--- src/rtl/fetch_arb_if.sv ---
// Fetch request channel: requester-to-arbiter and arbiter-to-engine links share this bundle.
interface fetch_arb_if #(
    parameter int unsigned AddrWidth = 32,
    parameter int unsigned TagWidth  = 2
);
    logic                 req;
    logic [1:0]           cmd;
    logic [TagWidth-1:0]  tag;
    logic [AddrWidth-1:0] addr;
    logic [AddrWidth-1:0] addr_pre;
    logic                 gnt;
    logic                 done;

    modport master (
        output req,
        output cmd,
        output tag,
        output addr,
        output addr_pre,
        input  gnt,
        input  done
    );

    modport slave (
        input  req,
        input  cmd,
        input  tag,
        input  addr,
        input  addr_pre,
        output gnt,
        output done
    );
endinterface

--- src/rtl/fetch_arb.sv ---
// Round-robin arbiter between the read and write controllers for the shared line-fetch
// engine; keeps one fetch in flight and routes grant/done back to its owner.
module fetch_arb #(
    parameter int unsigned AddrWidth     = 32,
    parameter int unsigned ListDepth     = 4,
    parameter int unsigned TimeoutCycles = 1024
) (
    input  logic        clk,
    input  logic        rst,
    fetch_arb_if.slave  rd_fetch,
    fetch_arb_if.slave  wr_fetch,
    fetch_arb_if.master mem_fetch,
    output logic        fetch_busy_o,
    output logic        fetch_owner_o,
    output logic        fetch_timeout_o
);
    localparam int unsigned TagWidth = (ListDepth > 1) ? $clog2(ListDepth) : 1;
    localparam int unsigned CntWidth = $clog2(TimeoutCycles);
    localparam logic [CntWidth-1:0] CntMax = CntWidth'(TimeoutCycles - 1);

    typedef enum logic [1:0] {
        StIdle,
        StIssue,
        StWaitDone
    } state_e;

    state_e state_q, state_d;

    logic                 owner_q, owner_d;
    logic                 last_owner_q, last_owner_d;
    logic [1:0]           cmd_q, cmd_d;
    logic [TagWidth-1:0]  tag_q, tag_d;
    logic [AddrWidth-1:0] addr_q, addr_d;
    logic [AddrWidth-1:0] addr_pre_q, addr_pre_d;
    logic [CntWidth-1:0]  cnt_q, cnt_d;
    logic                 timeout_q, timeout_d;

    logic any_req;
    logic win_wr;

    assign any_req = rd_fetch.req | wr_fetch.req;
    // On a tie the port that did not own the previous fetch wins.
    assign win_wr  = wr_fetch.req & (~rd_fetch.req | ~last_owner_q);

    // State register
    always_ff @(posedge clk or posedge rst) begin
        if (rst) begin
            state_q <= StIdle;
        end else begin
            state_q <= state_d;
        end
    end

    // Next-state logic
    always_comb begin
        state_d = state_q;
        unique case (state_q)
            StIdle: begin
                if (any_req) begin
                    state_d = StIssue;
                end
            end
            StIssue: begin
                if (mem_fetch.gnt) begin
                    state_d = StWaitDone;
                end
            end
            StWaitDone: begin
                if (mem_fetch.done) begin
                    state_d = StIdle;
                end
            end
            default: state_d = StIdle;
        endcase
    end

    // Output decode; gnt and done are routed combinationally to the owner only.
    always_comb begin
        mem_fetch.req = 1'b0;
        rd_fetch.gnt  = 1'b0;
        wr_fetch.gnt  = 1'b0;
        rd_fetch.done = 1'b0;
        wr_fetch.done = 1'b0;
        fetch_busy_o  = 1'b0;
        unique case (state_q)
            StIdle: begin
                fetch_busy_o = 1'b0;
            end
            StIssue: begin
                mem_fetch.req = 1'b1;
                fetch_busy_o  = 1'b1;
                rd_fetch.gnt  = mem_fetch.gnt & ~owner_q;
                wr_fetch.gnt  = mem_fetch.gnt & owner_q;
            end
            StWaitDone: begin
                fetch_busy_o  = 1'b1;
                rd_fetch.done = mem_fetch.done & ~owner_q;
                wr_fetch.done = mem_fetch.done & owner_q;
            end
            default: begin
                fetch_busy_o = 1'b0;
            end
        endcase
    end

    assign fetch_owner_o      = owner_q;
    assign fetch_timeout_o    = timeout_q;
    assign mem_fetch.cmd      = cmd_q;
    assign mem_fetch.tag      = tag_q;
    assign mem_fetch.addr     = addr_q;
    assign mem_fetch.addr_pre = addr_pre_q;

    // Payload capture, ownership history and watchdog next-state
    always_comb begin
        owner_d      = owner_q;
        last_owner_d = last_owner_q;
        cmd_d        = cmd_q;
        tag_d        = tag_q;
        addr_d       = addr_q;
        addr_pre_d   = addr_pre_q;
        cnt_d        = cnt_q;
        timeout_d    = timeout_q;

        if (state_q == StIdle && any_req) begin
            owner_d = win_wr;
            if (win_wr) begin
                cmd_d      = wr_fetch.cmd;
                tag_d      = wr_fetch.tag;
                addr_d     = wr_fetch.addr;
                addr_pre_d = wr_fetch.addr_pre;
            end else begin
                cmd_d      = rd_fetch.cmd;
                tag_d      = rd_fetch.tag;
                addr_d     = rd_fetch.addr;
                addr_pre_d = rd_fetch.addr_pre;
            end
        end

        if (state_q == StWaitDone && mem_fetch.done) begin
            last_owner_d = owner_q;
        end

        if (state_q == StIdle) begin
            cnt_d = '0;
        end else begin
            if (cnt_q != CntMax) begin
                cnt_d = cnt_q + 1'b1;
            end
            // Sticky: only reset clears it, and the fetch itself carries on.
            if (cnt_q == CntMax) begin
                timeout_d = 1'b1;
            end
        end
    end

    always_ff @(posedge clk or posedge rst) begin
        if (rst) begin
            owner_q      <= 1'b0;
            last_owner_q <= 1'b1;
            cmd_q        <= '0;
            tag_q        <= '0;
            addr_q       <= '0;
            addr_pre_q   <= '0;
            cnt_q        <= '0;
            timeout_q    <= 1'b0;
        end else begin
            owner_q      <= owner_d;
            last_owner_q <= last_owner_d;
            cmd_q        <= cmd_d;
            tag_q        <= tag_d;
            addr_q       <= addr_d;
            addr_pre_q   <= addr_pre_d;
            cnt_q        <= cnt_d;
            timeout_q    <= timeout_d;
        end
    end
endmodule

--- src/flat_wrapper.sv ---
// flat-port wrapper written by rule: the top's interface ports become plain ports
module fetch_arb_flat 
#(
    parameter int unsigned AddrWidth     = 32,
    parameter int unsigned ListDepth     = 4,
    parameter int unsigned TimeoutCycles = 1024
)
  (clk, rst, fetch_busy_o, fetch_owner_o, fetch_timeout_o, rd_fetch_req, rd_fetch_cmd, rd_fetch_tag, rd_fetch_addr, rd_fetch_addr_pre, rd_fetch_gnt, rd_fetch_done, wr_fetch_req, wr_fetch_cmd, wr_fetch_tag, wr_fetch_addr, wr_fetch_addr_pre, wr_fetch_gnt, wr_fetch_done, mem_fetch_req, mem_fetch_cmd, mem_fetch_tag, mem_fetch_addr, mem_fetch_addr_pre, mem_fetch_gnt, mem_fetch_done);
  fetch_arb_if #(.AddrWidth(AddrWidth), .TagWidth((2))) rd_fetch_i ();
  fetch_arb_if #(.AddrWidth(AddrWidth), .TagWidth((2))) wr_fetch_i ();
  fetch_arb_if #(.AddrWidth(AddrWidth), .TagWidth((2))) mem_fetch_i ();
  input  logic clk;
  input  logic rst;
  output logic fetch_busy_o;
  output logic fetch_owner_o;
  output logic fetch_timeout_o;
  input wire logic [$bits(rd_fetch_i.req)-1:0] rd_fetch_req;
  input wire logic [$bits(rd_fetch_i.cmd)-1:0] rd_fetch_cmd;
  input wire logic [$bits(rd_fetch_i.tag)-1:0] rd_fetch_tag;
  input wire logic [$bits(rd_fetch_i.addr)-1:0] rd_fetch_addr;
  input wire logic [$bits(rd_fetch_i.addr_pre)-1:0] rd_fetch_addr_pre;
  output wire logic [$bits(rd_fetch_i.gnt)-1:0] rd_fetch_gnt;
  output wire logic [$bits(rd_fetch_i.done)-1:0] rd_fetch_done;
  input wire logic [$bits(wr_fetch_i.req)-1:0] wr_fetch_req;
  input wire logic [$bits(wr_fetch_i.cmd)-1:0] wr_fetch_cmd;
  input wire logic [$bits(wr_fetch_i.tag)-1:0] wr_fetch_tag;
  input wire logic [$bits(wr_fetch_i.addr)-1:0] wr_fetch_addr;
  input wire logic [$bits(wr_fetch_i.addr_pre)-1:0] wr_fetch_addr_pre;
  output wire logic [$bits(wr_fetch_i.gnt)-1:0] wr_fetch_gnt;
  output wire logic [$bits(wr_fetch_i.done)-1:0] wr_fetch_done;
  output wire logic [$bits(mem_fetch_i.req)-1:0] mem_fetch_req;
  output wire logic [$bits(mem_fetch_i.cmd)-1:0] mem_fetch_cmd;
  output wire logic [$bits(mem_fetch_i.tag)-1:0] mem_fetch_tag;
  output wire logic [$bits(mem_fetch_i.addr)-1:0] mem_fetch_addr;
  output wire logic [$bits(mem_fetch_i.addr_pre)-1:0] mem_fetch_addr_pre;
  input wire logic [$bits(mem_fetch_i.gnt)-1:0] mem_fetch_gnt;
  input wire logic [$bits(mem_fetch_i.done)-1:0] mem_fetch_done;
  assign rd_fetch_i.req = rd_fetch_req;
  assign rd_fetch_i.cmd = rd_fetch_cmd;
  assign rd_fetch_i.tag = rd_fetch_tag;
  assign rd_fetch_i.addr = rd_fetch_addr;
  assign rd_fetch_i.addr_pre = rd_fetch_addr_pre;
  assign rd_fetch_gnt = rd_fetch_i.gnt;
  assign rd_fetch_done = rd_fetch_i.done;
  assign wr_fetch_i.req = wr_fetch_req;
  assign wr_fetch_i.cmd = wr_fetch_cmd;
  assign wr_fetch_i.tag = wr_fetch_tag;
  assign wr_fetch_i.addr = wr_fetch_addr;
  assign wr_fetch_i.addr_pre = wr_fetch_addr_pre;
  assign wr_fetch_gnt = wr_fetch_i.gnt;
  assign wr_fetch_done = wr_fetch_i.done;
  assign mem_fetch_req = mem_fetch_i.req;
  assign mem_fetch_cmd = mem_fetch_i.cmd;
  assign mem_fetch_tag = mem_fetch_i.tag;
  assign mem_fetch_addr = mem_fetch_i.addr;
  assign mem_fetch_addr_pre = mem_fetch_i.addr_pre;
  assign mem_fetch_i.gnt = mem_fetch_gnt;
  assign mem_fetch_i.done = mem_fetch_done;
  fetch_arb #(.AddrWidth(AddrWidth), .ListDepth(ListDepth), .TimeoutCycles(TimeoutCycles)) u_core (.clk(clk), .rst(rst), .rd_fetch(rd_fetch_i), .wr_fetch(wr_fetch_i), .mem_fetch(mem_fetch_i), .fetch_busy_o(fetch_busy_o), .fetch_owner_o(fetch_owner_o), .fetch_timeout_o(fetch_timeout_o));
endmodule
--- config.mk ---
export PLATFORM = asap7
export DESIGN_NAME = fetch_arb_flat
export DESIGN_NICKNAME = d
export VERILOG_FILES = /design/src/rtl/fetch_arb_if.sv /design/src/rtl/fetch_arb.sv /design/src/flat_wrapper.sv
export SDC_FILE = /design/constraint.sdc
export NUM_CORES = 1
export LEC_CHECK = 0
export ABC_AREA = 1
export BUFFER_PORTS_ARGS = -buffer_cell BUFx2_ASAP7_75t_R
export CORE_AREA = 1.2 1.2 14.5 14.7
export CORNER = WC
export CTS_CLUSTER_SIZE = 16
export DETAILED_ROUTE_END_ITERATION = 12
export DIE_AREA = 0 0 15.7 15.9
export PLACE_DENSITY = 0.7
export SKIP_LAST_GASP = 1
export SLEW_MARGIN = 20
export SYNTH_ARGS = -nofsm -noshare
export SYNTH_HDL_FRONTEND = slang
export SYNTH_SLANG_ARGS = --single-unit
export TNS_END_PERCENT = 30
--- constraint.sdc ---
# times in ps, capacitances in fF
create_clock -name clk -period 550 [get_ports clk]
set_input_delay 27.5 -clock clk [delete_from_list [all_inputs] [get_ports clk]]
set_output_delay 27.5 -clock clk [all_outputs]
set_load 1 [all_outputs]
# After elaboration in Yosys (flattened, before gate mapping)
# Index checks and enable logic that the tools add are counted.
# op_classes
n_addsub	1
eq_ne	7
n_mux	16
bitwise_logic	11
reduce_logical	7
# ops
operator	count
32-bit 2-to-1 mux	2
10-bit 2-to-1 mux	2
10-bit by 1-bit adder with 10-bit output (second input constant)	1
10-bit equality test (second input constant)	1
2-bit 2-to-1 mux	5
10-bit != test (second input constant)	1
1-bit 2-to-1 mux	6
2-bit case mux with 3 select lines	1
1-bit bitwise AND	5
2-bit != test (second input constant)	2
1-bit inverter	4
3-bit AND reduction	1
2-bit by 1-bit equality test with 1-bit output (second input constant)	1
2-bit equality test (second input constant)	1
1-bit logical AND	2
2-bit logical NOT	1
2-bit by 1-bit != test with 1-bit output (second input constant)	1
1-bit bitwise OR	2
2-bit AND reduction	1
2-bit nonzero test	1
2-bit OR reduction	1
# totals
reg_bits	83
input_bits	142
output_inout_bits	76
elab_cells	51

# Longest topological paths before layout
# Gate-level depths: netlist of run 1.
# logic_depth
word_depth	4
mapped_depth	8
mapped_depth_nobuf	6

# Worst setup path after synthesis of run 1
# Ideal clock, no wire load.
# synth_path
path_kind	reg2reg
start	register u_core.state_q[0]
end	register u_core.addr_q[31] (netlist: u_core.mem_fetch.addr[31])
arrival_time_ps	359.2
t_required_ps	511.1
path_slack_ps	151.8
stages_incl_launch_ff	8
synth_period_minus_slack_ps	398.2
cell_sequence	DFFASRHQNx1 -> NAND2x2 -> INVx5 -> OA21x2 -> BUFx6f -> BUFx12f -> BUFx4f -> OAI22x1
# synth_between
elab_chain_len	2
# synth_lines
item	line	rtl
start: declaration	fetch_arb.sv:27	state_e state_q, state_d;
start signal: assignment	fetch_arb.sv:48	state_q <= StIdle;
start signal: assignment	fetch_arb.sv:50	state_q <= state_d;
2-bit logical NOT	fetch_arb.sv:124	if (state_q == StIdle && any_req) begin
1-bit logical AND	fetch_arb.sv:124	
end signal: assignment	fetch_arb.sv:171	addr_q <= addr_d;
end: declaration	fetch_arb.sv:33	logic [AddrWidth-1:0] addr_q, addr_d;
# No other way between the ends.
# A chain may end at the register's enable or synchronous reset.

# Final worst setup path of run 1
# layout_path
start	register u_core.state_q[0]
end	register u_core.addr_pre_q[13] (netlist: u_core.mem_fetch.addr_pre[13])
# layout_between
elab_chain_len	2
# layout_lines
item	line	rtl
2-bit logical NOT	fetch_arb.sv:124	
1-bit logical AND	fetch_arb.sv:124	
end signal: assignment	fetch_arb.sv:172	addr_pre_q <= addr_pre_d;
end: declaration	fetch_arb.sv:34	logic [AddrWidth-1:0] addr_pre_q, addr_pre_d;
# No other way between the ends.

==> results.sh, run 1 <==
export IMPL_worst_hold_path_endpoint="u_core.state_q[0]"
export IMPL_critical_path_startpoint_type="flop"
export IMPL_drt_pass1_iterations=4
export IMPL_design_final_nets=1169
export IMPL_max_clock_path_buffers=2
export IMPL_synth_ff_latch_count=83
export IMPL_synth_yosys_warnings=1
export IMPL_num_io_pins=218
export IMPL_design_die_area_sq_um=250
export IMPL_hold_start="mem_fetch_gnt"
export IMPL_via_count_of_the_first_global_routing_pass=6242
export IMPL_worstHoldPathType="primary input to flop"
export IMPL_clock_root_buffer="BUFx4"
export IMPL_report_final_setup_viol=0
export IMPL_critical_path_arrival_ps=579
export IMPL_synth_flop_cell="DFFASRHQNx1"
export IMPL_via_count_of_the_routed_design=6592
export IMPL_relSlewSlack=0.288
export IMPL_place_congestion=0.581
export IMPL_endpoint_kind="flop"
export IMPL_final_antenna_net_count=0
export IMPL_r2r_end="u_core.mem_fetch.addr_pre[13]"
export IMPL_grt_setup_unrepaired="no"
export IMPL_worst_endpoint_required_ps=614
export IMPL_detailedRoute_firstIterationViolations=103
export IMPL_grt_use_total=0.0910
export IMPL_placed_cells=836
export IMPL_shortest_period_the_worst_path_allows_ps=514
export IMPL_cts_sink_count=83
export IMPL_timing_final_crit_share=0.935
export IMPL_total_power_density_per_cell_area_nw_per_um2=7690
export IMPL_cellLeakagePower_nw=1070
export IMPL_timing_max_transition_violations_final=0
export IMPL_clock_tree_from_tritoncts="done"
export IMPL_max_clock_freq_mhz=1940
export IMPL_post_route_drc_count=0
export IMPL_synth_area_per_cell_sq_um=0.152
export IMPL_final_critical_path_setup_slack_ps=35.5
export IMPL_final_hold_viol_count=0
export IMPL_yosys_cell_types_count=25
export IMPL_clock_tree_htree_level_count=3
export IMPL_timing_worst_setup_path_type="flop to flop"
export IMPL_largest_net_degree_at_the_start_of_global_routing=46
export IMPL_num_fill_cells=804
export IMPL_dp_hpwl_mm=1.36
export IMPL_crit_path_max_fanout=20
export IMPL_yosysSeqAreaShare=0.457
export IMPL_synthesis_area_sq_um=68.9
export IMPL_grt_pass1_wl_mm=2.92
export IMPL_detail_route_vias_per_cell=5.84
export IMPL_dpl_worst_slack_ps=70.2
export IMPL_skew_ps=6.77
export IMPL_port_buffers=217
export IMPL_r2r_start="u_core.state_q[0]"
export IMPL_finalInstanceArea_sq_um=111
export IMPL_globalRoute_totalOverflow=0
export IMPL_timing_worst_slew_pin_value_ps=228
export IMPL_run_status="finished, final reports clean"
export IMPL_final_cell_count_no_fill=1129
export IMPL_cts_made_buffers=9
export IMPL_clk_transition_reported_paths_ps=36
export IMPL_hold_ws_ps=6.68
export IMPL_wire_per_inst_um=1.80
export IMPL_whs_path_depth=4
export IMPL_die_width_um=15.7
export IMPL_postSynth_asyncResetShare=1.00
export IMPL_worst_reg_to_reg_cells=7
export IMPL_route_final_wire_length_mm=2.03
export IMPL_ff2ff_setup_slack_ps=36
export IMPL_die_height_um=15.9
export IMPL_n_antenna_cell=0
export IMPL_place_area_sq_um=89.0
export IMPL_layout_drive_gt1_share=0.524
export IMPL_placeableCoreArea_sq_um=175
export IMPL_worst_ir_drop_vdd_mv=2.35
export IMPL_floorplan_initialDensity=0.394
export IMPL_clk_latency_ps=92
export IMPL_max_cap_violations=0
export IMPL_layout_area_overhead_vs_synth_pct=61.1
export IMPL_synthesis_instances=453
export IMPL_placement_rows=49
export IMPL_totalNegativeSetupSlack_ps=0
cell type report:
cell class              count  area (sq um)  area share
repair buffers            512          38.0       0.342
inverters                  83          3.76      0.0339
clock buffers              14          1.62      0.0146
well taps                  98          2.86      0.0257
clock inverters             1        0.0729    0.000657
tie cells                  83          3.63      0.0327
flip-flops and latches     83          31.5       0.283
multi-input cells         255          29.6       0.267
worst max path at each step:
| stage | startpoint | end | slack (ps) | depth (start not counted) |
|---|---|---|---|---|
| 2_1_floorplan | rst | u_core.last_owner_q | 16 | 1 |
| 3_3_place_gp | u_core.state_q[0] | u_core.mem_fetch.addr_pre[11] | 78 | 6 |
| 3_5_place_dp | u_core.state_q[0] | u_core.mem_fetch.addr_pre[9] | 70 | 6 |
| 4_1_cts | u_core.state_q[0] | u_core.mem_fetch.addr_pre[9] | 38 | 7 |
| 5_1_grt | u_core.state_q[0] | u_core.mem_fetch.addr_pre[13] | 19 | 7 |
| 6_report | u_core.state_q[0] | u_core.mem_fetch.addr_pre[13] | 36 | 7 |
metrics by stage:
step	utilization	power, W
2_1_floorplan	-	0.000574
3_3_place_gp	0.509	0.000658
3_5_place_dp	0.509	0.000664
4_1_cts	0.590	0.000825
5_1_grt	0.634	0.000888
6_report	0.634	0.000853
where the power goes:
group	leakage, nW	switching (W)	total, W	internal (W)
combinational	851	0.000240	0.000483	0.000242
sequential	192	0.0000526	0.000283	0.000230
clock	28.6	0.0000450	0.0000869	0.0000419
cell families after synthesis:
group | share of synthesized area
compound gates | 0.286
buf+inv | 0.113
simple gates | 0.129
flops | 0.457
xor+xnor | 0.0140
other cells | 0.000635
registers in the layout, indices dropped and copies added (netlist names):
signal                     cells
u_core.mem_fetch.cmd           2
u_core.mem_fetch.tag           2
u_core.fetch_owner_o           1
u_core.cnt_q                  10
u_core.last_owner_q            1
u_core.mem_fetch.addr         32
u_core.fetch_timeout_o         1
u_core.mem_fetch.addr_pre     32
u_core.state_q                 2
synth_stat cells, drive strengths merged (3+ instances only):
cell	count	area share
DFFASRHQN	83	0.46
INV	83	0.054
NOR2	80	0.10
OAI21	77	0.13
OAI22	69	0.15
BUF	31	0.060
NAND2	8	0.011
AO21	4	0.0051
AND3	3	0.0038
NAND3	3	0.0089
XNOR2	3	0.0070
XOR2	3	0.0070
cells in the final DEF (no fill, tap or decap), drive strengths merged:
| cell type | netlist | routed |
|---|---|---|
| DFFASRHQN | 83 | 83 |
| AOI21 | 2 | 2 |
| NOR2 | 80 | 80 |
| OA21 | 1 | 1 |
| AND3 | 3 | 3 |
| NAND2 | 8 | 8 |
| BUF | 31 | 526 |
| XNOR2 | 3 | 3 |
| NAND3 | 3 | 3 |
| OAI21 | 77 | 77 |
| INV | 83 | 84 |
| OAI22 | 69 | 69 |
| TIEHI | 1 | 83 |
| XOR2 | 3 | 3 |
| OR3 | 1 | 1 |
| NOR3 | 1 | 1 |
| AO21 | 4 | 4 |
timing repair:
| action | CTS | global route |
|---|---|---|
| gates resized for setup | 0 | 0 |
| setup buffers | 0 | 0 |
| hold buffers | 171 | 107 |
| endpoints found under the hold margin | 114 | 113 |
worst max-delay path, stage by stage, from the launching register on:
cell         delay (ps)
DFFASRHQNx1         125
NAND2x2              40
INVx5                33
OA21x2               89
BUFx5                94
OAI21x1              35
OAI22x1              26
BUFx2                34
layer usage:
metal / track usage / wire (um) / up-vias
M1: - / - / 2540
M2: 0.170 / 617 / 3458
M3: 0.196 / 1070 / 429
M4: 0.0276 / 170 / 165
M5: 0.0499 / 175 / 0
M6: 0 / 0 / 0
M7: 0 / 0 / -
No activity file was read; power rests on OpenSTA's default activity.
==> run 2: changes to the inputs <==
--- a/config.mk
+++ b/config.mk
@@ -5,14 +5,13 @@
 export SDC_FILE = /design/constraint.sdc
 export NUM_CORES = 1
 export LEC_CHECK = 0
-export ABC_AREA = 1
 export BUFFER_PORTS_ARGS = -buffer_cell BUFx2_ASAP7_75t_R
-export CORE_AREA = 1.2 1.2 14.5 14.7
+export CORE_AREA = 1.2 1.2 15 15.2
 export CORNER = WC
 export CTS_CLUSTER_SIZE = 16
 export DETAILED_ROUTE_END_ITERATION = 12
-export DIE_AREA = 0 0 15.7 15.9
-export PLACE_DENSITY = 0.7
+export DIE_AREA = 0 0 16.2 16.4
+export PLACE_DENSITY = 0.69
 export SKIP_LAST_GASP = 1
 export SLEW_MARGIN = 20
 export SYNTH_ARGS = -nofsm -noshare
==> run 2 against run 1 <==
Via count is 8.4% lower; global-route usage is 0.62 points lower; sequential power is 7.8% lower; worst hold slack better by 4.7 ps; combinational power is 13% lower; register-to-register slack better by 68 ps; first-iteration DRC count is 49% higher; cell count is 18% lower.
==> results.sh, run 2 <==
export IMPL_synth_flop_cell="DFFASRHQNx1"
export IMPL_synth_ff_latch_count=83
export IMPL_cellInternalPower_w=0.000499
export IMPL_cp_cell_sequence="AND2x2 > OAI21x1 > BUFx3 > AO211x2 > OA21x2"
export IMPL_n_antenna_cell=0
export IMPL_floorplan_initialDensity=0.392
export IMPL_timing_worst_slew_pin_value_ps=245
export IMPL_num_io_pins=218
export IMPL_cts_sink_count=83
export IMPL_totalNegativeSetupSlack_ps=0
export IMPL_final_cell_count_no_fill=923
export IMPL_leading_cell_type_in_the_layout_fill_and_taps_excluded="BUFx2"
export IMPL_post_route_drc_count=0
export IMPL_yosys_cell_types_count=22
export IMPL_shortest_period_the_worst_path_allows_ps=446
export IMPL_synth_most_common_cell="DFFASRHQNx1"
export IMPL_layout_cells_most_common_list="BUFx2 (299), DFFASRHQNx1 (83), TIEHIx1 (83)"
export IMPL_clock_tree_htree_level_count=3
export IMPL_dp_hpwl_mm=1.42
export IMPL_final_hold_viol_count=0
export IMPL_relSlewSlack=0.234
export IMPL_grt_use_total=0.0848
export IMPL_largest_net_degree_at_the_start_of_global_routing=70
export IMPL_port_buffers=217
export IMPL_r2r_end="u_core.mem_fetch.addr[2]"
export IMPL_placeableCoreArea_sq_um=189
export IMPL_cellLeakagePower_nw=975
export IMPL_whs_path_depth=4
export IMPL_endpoint_kind="flop"
export IMPL_globalRoute_totalOverflow=0
export IMPL_die_height_um=16.4
export IMPL_synth_commonest_cells="DFFASRHQNx1 (83), INVx1 (79), OA211x2 (71)"
export IMPL_synth_top_cells_by_area="DFFASRHQNx1 (42%), AO211x2 (21%), OA211x2 (11%), OA21x2 (9.5%), INVx1 (4.7%)"
export IMPL_total_power_density_per_cell_area_nw_per_um2=7530
export IMPL_grt_pass1_wl_mm=2.91
export IMPL_critical_path_startpoint_type="flop"
export IMPL_yosysTopAreaCellShare=0.425
export IMPL_drt_pass1_iterations=3
export IMPL_power_net_switching_w=0.000268
export IMPL_combPwrFrac=0.549
export IMPL_critical_path_arrival_ps=513
export IMPL_detailedRoute_firstIterationViolations=153
export IMPL_postSynth_asyncResetShare=1.00
export IMPL_final_critical_path_setup_slack_ps=104
export IMPL_grt_setup_unrepaired="no"
export IMPL_worstSetupStartpoint="u_core.state_q[1]"
export IMPL_skew_ps=7.63
export IMPL_critical_path_max_stage_delay_ps=122
export IMPL_synth_yosys_warnings=1
export IMPL_place_congestion=0.558
export IMPL_wire_per_inst_um=2.04
export IMPL_worst_endpoint_required_ps=616
export IMPL_dpl_worst_slack_ps=112
export IMPL_yosysSeqAreaShare=0.425
export IMPL_worstHoldPathType="primary input to flop"
export IMPL_worst_hold_path_endpoint="u_core.mem_fetch.addr_pre[3]"
export IMPL_design_final_nets=958
export IMPL_cts_made_buffers=9
export IMPL_synthesis_area_sq_um=74.1
export IMPL_via_count_of_the_first_global_routing_pass=5972
export IMPL_clock_root_buffer="BUFx4"
export IMPL_crit_path_max_fanout=17
export IMPL_die_width_um=16.2
export IMPL_switching_share=0.348
export IMPL_r2r_start="u_core.state_q[1]"
export IMPL_post_cts_resized=0
export IMPL_ff2ff_setup_slack_ps=104
export IMPL_worst_ir_drop_vdd_mv=2.23
export IMPL_timing_worst_setup_path_type="flop to flop"
export IMPL_synth_top_cell_by_area="DFFASRHQNx1"
export IMPL_via_count_of_the_routed_design=6038
export IMPL_hold_start="rd_fetch_addr_pre[3]"
export IMPL_p_total_w=0.000768
export IMPL_design_die_area_sq_um=266
export IMPL_hold_ws_ps=11.3
export IMPL_final_antenna_net_count=0
export IMPL_timing_final_crit_share=0.811
export IMPL_report_final_setup_viol=0
export IMPL_layout_area_overhead_vs_synth_pct=37.6
export IMPL_seq_power_share=0.339
export IMPL_clock_tree_from_tritoncts="done"
export IMPL_timing_critical_path_slowest_stage_cell="DFFASRHQNx1"
export IMPL_max_clock_freq_mhz=2240
export IMPL_clk_latency_ps=94
export IMPL_placed_cells=829
export IMPL_layout_drive_gt1_share=0.661
export IMPL_max_clock_path_buffers=2
export IMPL_clk_transition_reported_paths_ps=39
export IMPL_placement_rows=51
export IMPL_max_cap_violations=0
export IMPL_timing_max_transition_violations_final=0
export IMPL_synth_area_per_cell_sq_um=0.160
export IMPL_route_final_wire_length_mm=1.88
export IMPL_detail_route_vias_per_cell=6.54
export IMPL_synthesis_instances=463
export IMPL_share_clk_of_total_power=0.111
export IMPL_run_status="finished, final reports clean"
export IMPL_worst_reg_to_reg_cells=5
## run 2: repair_timing
action,4_1_cts,5_1_grt
hold buffers,74,2
endpoints found under the hold margin,116,24
setup buffers,0,0
## run 2: per-layer routing
layer  global-route usage  wire length [um]
M3                  0.170               883
M7                      0                 0
M4                 0.0324               224
M6                      0                 0
M5                 0.0384               124
M2                  0.176               650
## run 2: worst max-delay path by stage
stage                               end  slack (ps)  depth (start not counted)
2_1_floorplan       u_core.last_owner_q          16                          1
3_3_place_gp   u_core.mem_fetch.addr[8]         121                          5
3_5_place_dp   u_core.mem_fetch.addr[2]         112                          5
4_1_cts        u_core.mem_fetch.addr[2]         106                          5
5_1_grt        u_core.mem_fetch.addr[2]          93                          5
6_report       u_core.mem_fetch.addr[2]         104                          5
## run 2: final cells by class
type                    count  area [sq um]
fillers                   921          86.9
inverters                  79          3.50
well taps                 102          2.97
multi-input cells         253          35.6
clock inverters             3         0.248
flip-flops and latches     83          31.5
tie cells                  83          3.63
clock buffers              13          1.44
repair buffers            307          23.1
## run 2: logic make-up after synthesis
kind of cell / Yosys count / synth area share
other: 1 / 0.000590
XOR/XNOR: 2 / 0.00433
AO/OA/AOI/OAI: 222 / 0.441
AND/OR/NAND/NOR: 29 / 0.0360
buffers and inverters: 126 / 0.0938
flip-flops: 83 / 0.425
## run 2: per-stage QoR
step	cell area (sq um)	util
final	102	0.540
after global routing	102	0.540
after CTS	101	0.536
after detailed placement	94.2	0.499
after global placement	94.2	0.499
after floorplan	77.7	-
## run 2: worst max-delay path: cells and delay by family (launching register included)
family                 cells  cell delay, ps
flip-flops                 1             122
AND/OR/NAND/NOR            1              58
AO/OA/AOI/OAI              3             140
buffers and inverters      1              92
## run 2: power by group through the flow
stage / sequential, W / combinational, W / clock (W)
floorplan: 0.000264 / 0.000303 / 0
global placement: 0.000265 / 0.000410 / 0
detailed placement: 0.000265 / 0.000415 / 0
CTS: 0.000261 / 0.000424 / 0.0000873
global route: 0.000264 / 0.000446 / 0.0000919
finish: 0.000261 / 0.000422 / 0.0000853
==> run 3: changes to the inputs <==
--- a/config.mk
+++ b/config.mk
@@ -11,7 +11,7 @@
 export CTS_CLUSTER_SIZE = 16
 export DETAILED_ROUTE_END_ITERATION = 12
 export DIE_AREA = 0 0 16.2 16.4
-export PLACE_DENSITY = 0.69
+export PLACE_DENSITY = 0.66
 export SKIP_LAST_GASP = 1
 export SLEW_MARGIN = 20
 export SYNTH_ARGS = -nofsm -noshare
==> constraint.sdc (replaced) <==
# times in ps, capacitances in fF
create_clock -name clk -period 450 [get_ports clk]
set_input_delay 22.5 -clock clk [delete_from_list [all_inputs] [get_ports clk]]
set_output_delay 22.5 -clock clk [all_outputs]
set_load 1 [all_outputs]
==> run 3 against run 2 <==
Power rose by 23%; maximum frequency rose by 10%; non-clock buffer count rose by 15; register-to-register slack got worse by 58 ps; global-route usage rose by 0.25 points; clock skew fell by 1.3 ps; sequential share of layout area fell by 0.44 points; cell area rose by 1.5%; cell count rose by 1.6%; die area did not move; sequential power rose by 21%; critical path type unchanged; highest routed layer unchanged.
==> results.sh, run 3 (same netlist as run 2, synthesis figures left out) <==
export IMPL_placed_cells=834
export IMPL_p_total_w=0.000946
export IMPL_final_core_occ=0.548
export IMPL_leading_cell_type_in_the_layout_fill_and_taps_excluded="BUFx2"
export IMPL_dpl_worst_slack_ps=54.0
export IMPL_globalRoute_totalOverflow=0
export IMPL_layout_area_overhead_vs_synth_pct=39.6
export IMPL_largest_net_degree_at_the_start_of_global_routing=70
export IMPL_timing_worst_slew_pin_value_ps=160
export IMPL_final_antenna_net_count=0
export IMPL_design_die_area_sq_um=266
export IMPL_placement_rows=51
export IMPL_critPathTopFamily="compound AO/OA/AOI/OAI gates"
export IMPL_relSlewSlack=0.499
export IMPL_run_status="finished, final reports clean"
export IMPL_via_count_of_the_first_global_routing_pass=5956
export IMPL_timing_worst_setup_path_type="flop to flop"
export IMPL_clock_root_buffer="BUFx4"
export IMPL_num_fill_cells=956
export IMPL_layout_drive_gt1_share=0.667
export IMPL_critical_path_max_stage_delay_ps=108
export IMPL_total_power_density_per_cell_area_nw_per_um2=9150
export IMPL_die_height_um=16.4
export IMPL_cellLeakagePower_nw=999
export IMPL_cp_cell_sequence="AND2x2 > OAI21x1 > BUFx3 > AO211x2 > OA21x2"
export IMPL_drt_pass1_iterations=4
export IMPL_final_cell_count_no_fill=938
export IMPL_grt_setup_unrepaired="no"
export IMPL_floorplan_initialDensity=0.392
export IMPL_worst_hold_path_endpoint="u_core.mem_fetch.addr[18]"
export IMPL_place_congestion=0.556
export IMPL_dp_hpwl_mm=1.41
export IMPL_report_final_setup_viol=0
export IMPL_detail_route_vias_per_cell=6.59
export IMPL_cts_sink_count=83
export IMPL_endpoint_kind="flop"
export IMPL_design_final_nets=973
export IMPL_final_critical_path_setup_slack_ps=45.8
export IMPL_clock_tree_htree_level_count=3
export IMPL_critical_path_arrival_ps=469
export IMPL_port_buffers=217
export IMPL_worstHoldPathType="primary input to flop"
export IMPL_grt_pass1_wl_mm=2.95
export IMPL_timing_critical_path_slowest_stage_cell="DFFASRHQNx1"
export IMPL_max_clock_freq_mhz=2470
export IMPL_wire_per_inst_um=2.06
export IMPL_path_buf_inv=1
export IMPL_clk_latency_ps=94
export IMPL_hold_start="rd_fetch_addr[18]"
export IMPL_via_count_of_the_routed_design=6184
export IMPL_footprint_of_the_multi_input_gates_sq_um=35.6
export IMPL_worst_reg_to_reg_cells=5
export IMPL_post_route_drc_count=0
export IMPL_detailedRoute_firstIterationViolations=120
export IMPL_worst_ir_drop_vdd_mv=3.42
export IMPL_clk_transition_reported_paths_ps=38
export IMPL_n_antenna_cell=0
export IMPL_route_final_wire_length_mm=1.94
export IMPL_die_width_um=16.2
export IMPL_postCtsSetupRepairBufs=0
export IMPL_timing_final_crit_share=0.898
export IMPL_final_hold_viol_count=0
export IMPL_timing_max_transition_violations_final=0
export IMPL_r2r_end="u_core.mem_fetch.addr_pre[29]"
export IMPL_max_clock_path_buffers=2
export IMPL_r2r_start="u_core.state_q[0]"
export IMPL_whs_path_depth=4
export IMPL_layout_cells_most_common_list="BUFx2 (311), DFFASRHQNx1 (83), TIEHIx1 (83)"
export IMPL_critical_path_startpoint_type="flop"
export IMPL_shortest_period_the_worst_path_allows_ps=404
export IMPL_max_cap_violations=0
export IMPL_cts_made_buffers=9
export IMPL_grt_use_total=0.0873
export IMPL_skew_ps=6.32
export IMPL_ff2ff_setup_slack_ps=46
export IMPL_num_io_pins=218
export IMPL_totalNegativeSetupSlack_ps=0
export IMPL_worst_endpoint_required_ps=515
export IMPL_clock_tree_from_tritoncts="done"
export IMPL_area_taken_by_flip_flops_and_latches_sq_um=31.5
export IMPL_crit_path_max_fanout=27
export IMPL_placeableCoreArea_sq_um=189
run 3: worst register-to-register path: cells and delay by family, from the launching register on:
kind | cells | stage delay, ps
buffers and inverters | 1 | 82
DFF | 1 | 108
and+or+nand+nor | 1 | 51
AOI/OAI and AO/OA | 3 | 135
run 3: cell type report:
class,instances,area share
well taps,102,0.0288
clock inverters,3,0.00226
tie cells,83,0.0351
multi-input cells,253,0.345
clock buffers,13,0.0149
repair buffers,322,0.236
flip-flops and latches,83,0.304
inverters,79,0.0340
run 3: power breakdown:
part           internal [W]  switching (W)
sequential         0.000291      0.0000252
combinational      0.000276       0.000246
clock             0.0000511      0.0000564
total              0.000618       0.000328
run 3: worst max path at each step:
stage,from,endpoint,slack (ps),cells past startpoint
after floorplan,u_core.cnt_q[0],u_core.cnt_q[8],31,5
after global placement,u_core.cnt_q[2],u_core.cnt_q[8],58,4
after detailed placement,u_core.state_q[0],u_core.mem_fetch.tag[0],54,5
after CTS,u_core.cnt_q[2],u_core.cnt_q[8],46,4
after global routing,u_core.state_q[0],u_core.mem_fetch.tag[0],35,5
final,u_core.state_q[0],u_core.mem_fetch.addr_pre[29],46,5
run 3: layer usage:
metal / global-route usage / wire, um / up-vias / part of all wire
M7: 0 / 0 / - / 0
M6: 0 / 0 / 0 / 0
M5: 0.0446 / 136 / 0 / 0.070
M4: 0.0346 / 249 / 123 / 0.13
M3: 0.171 / 900 / 451 / 0.46
M2: 0.179 / 650 / 3314 / 0.34
M1: - / - / 2296 / -
run 3: repair_timing:
item	CTS	global route
resized for setup	0	0
hold buffers	76	12
endpoints found under the hold margin	126	12
setup endpoints to repair	0	0
run 3: per-stage QoR:
step	hold slack (ps)	area [sq um]
floorplan	34.1	77.7
global placement	65.2	94.4
detailed placement	41.1	95.3
CTS	1.86	103
global route	0.0232	103
finish	7.88	103
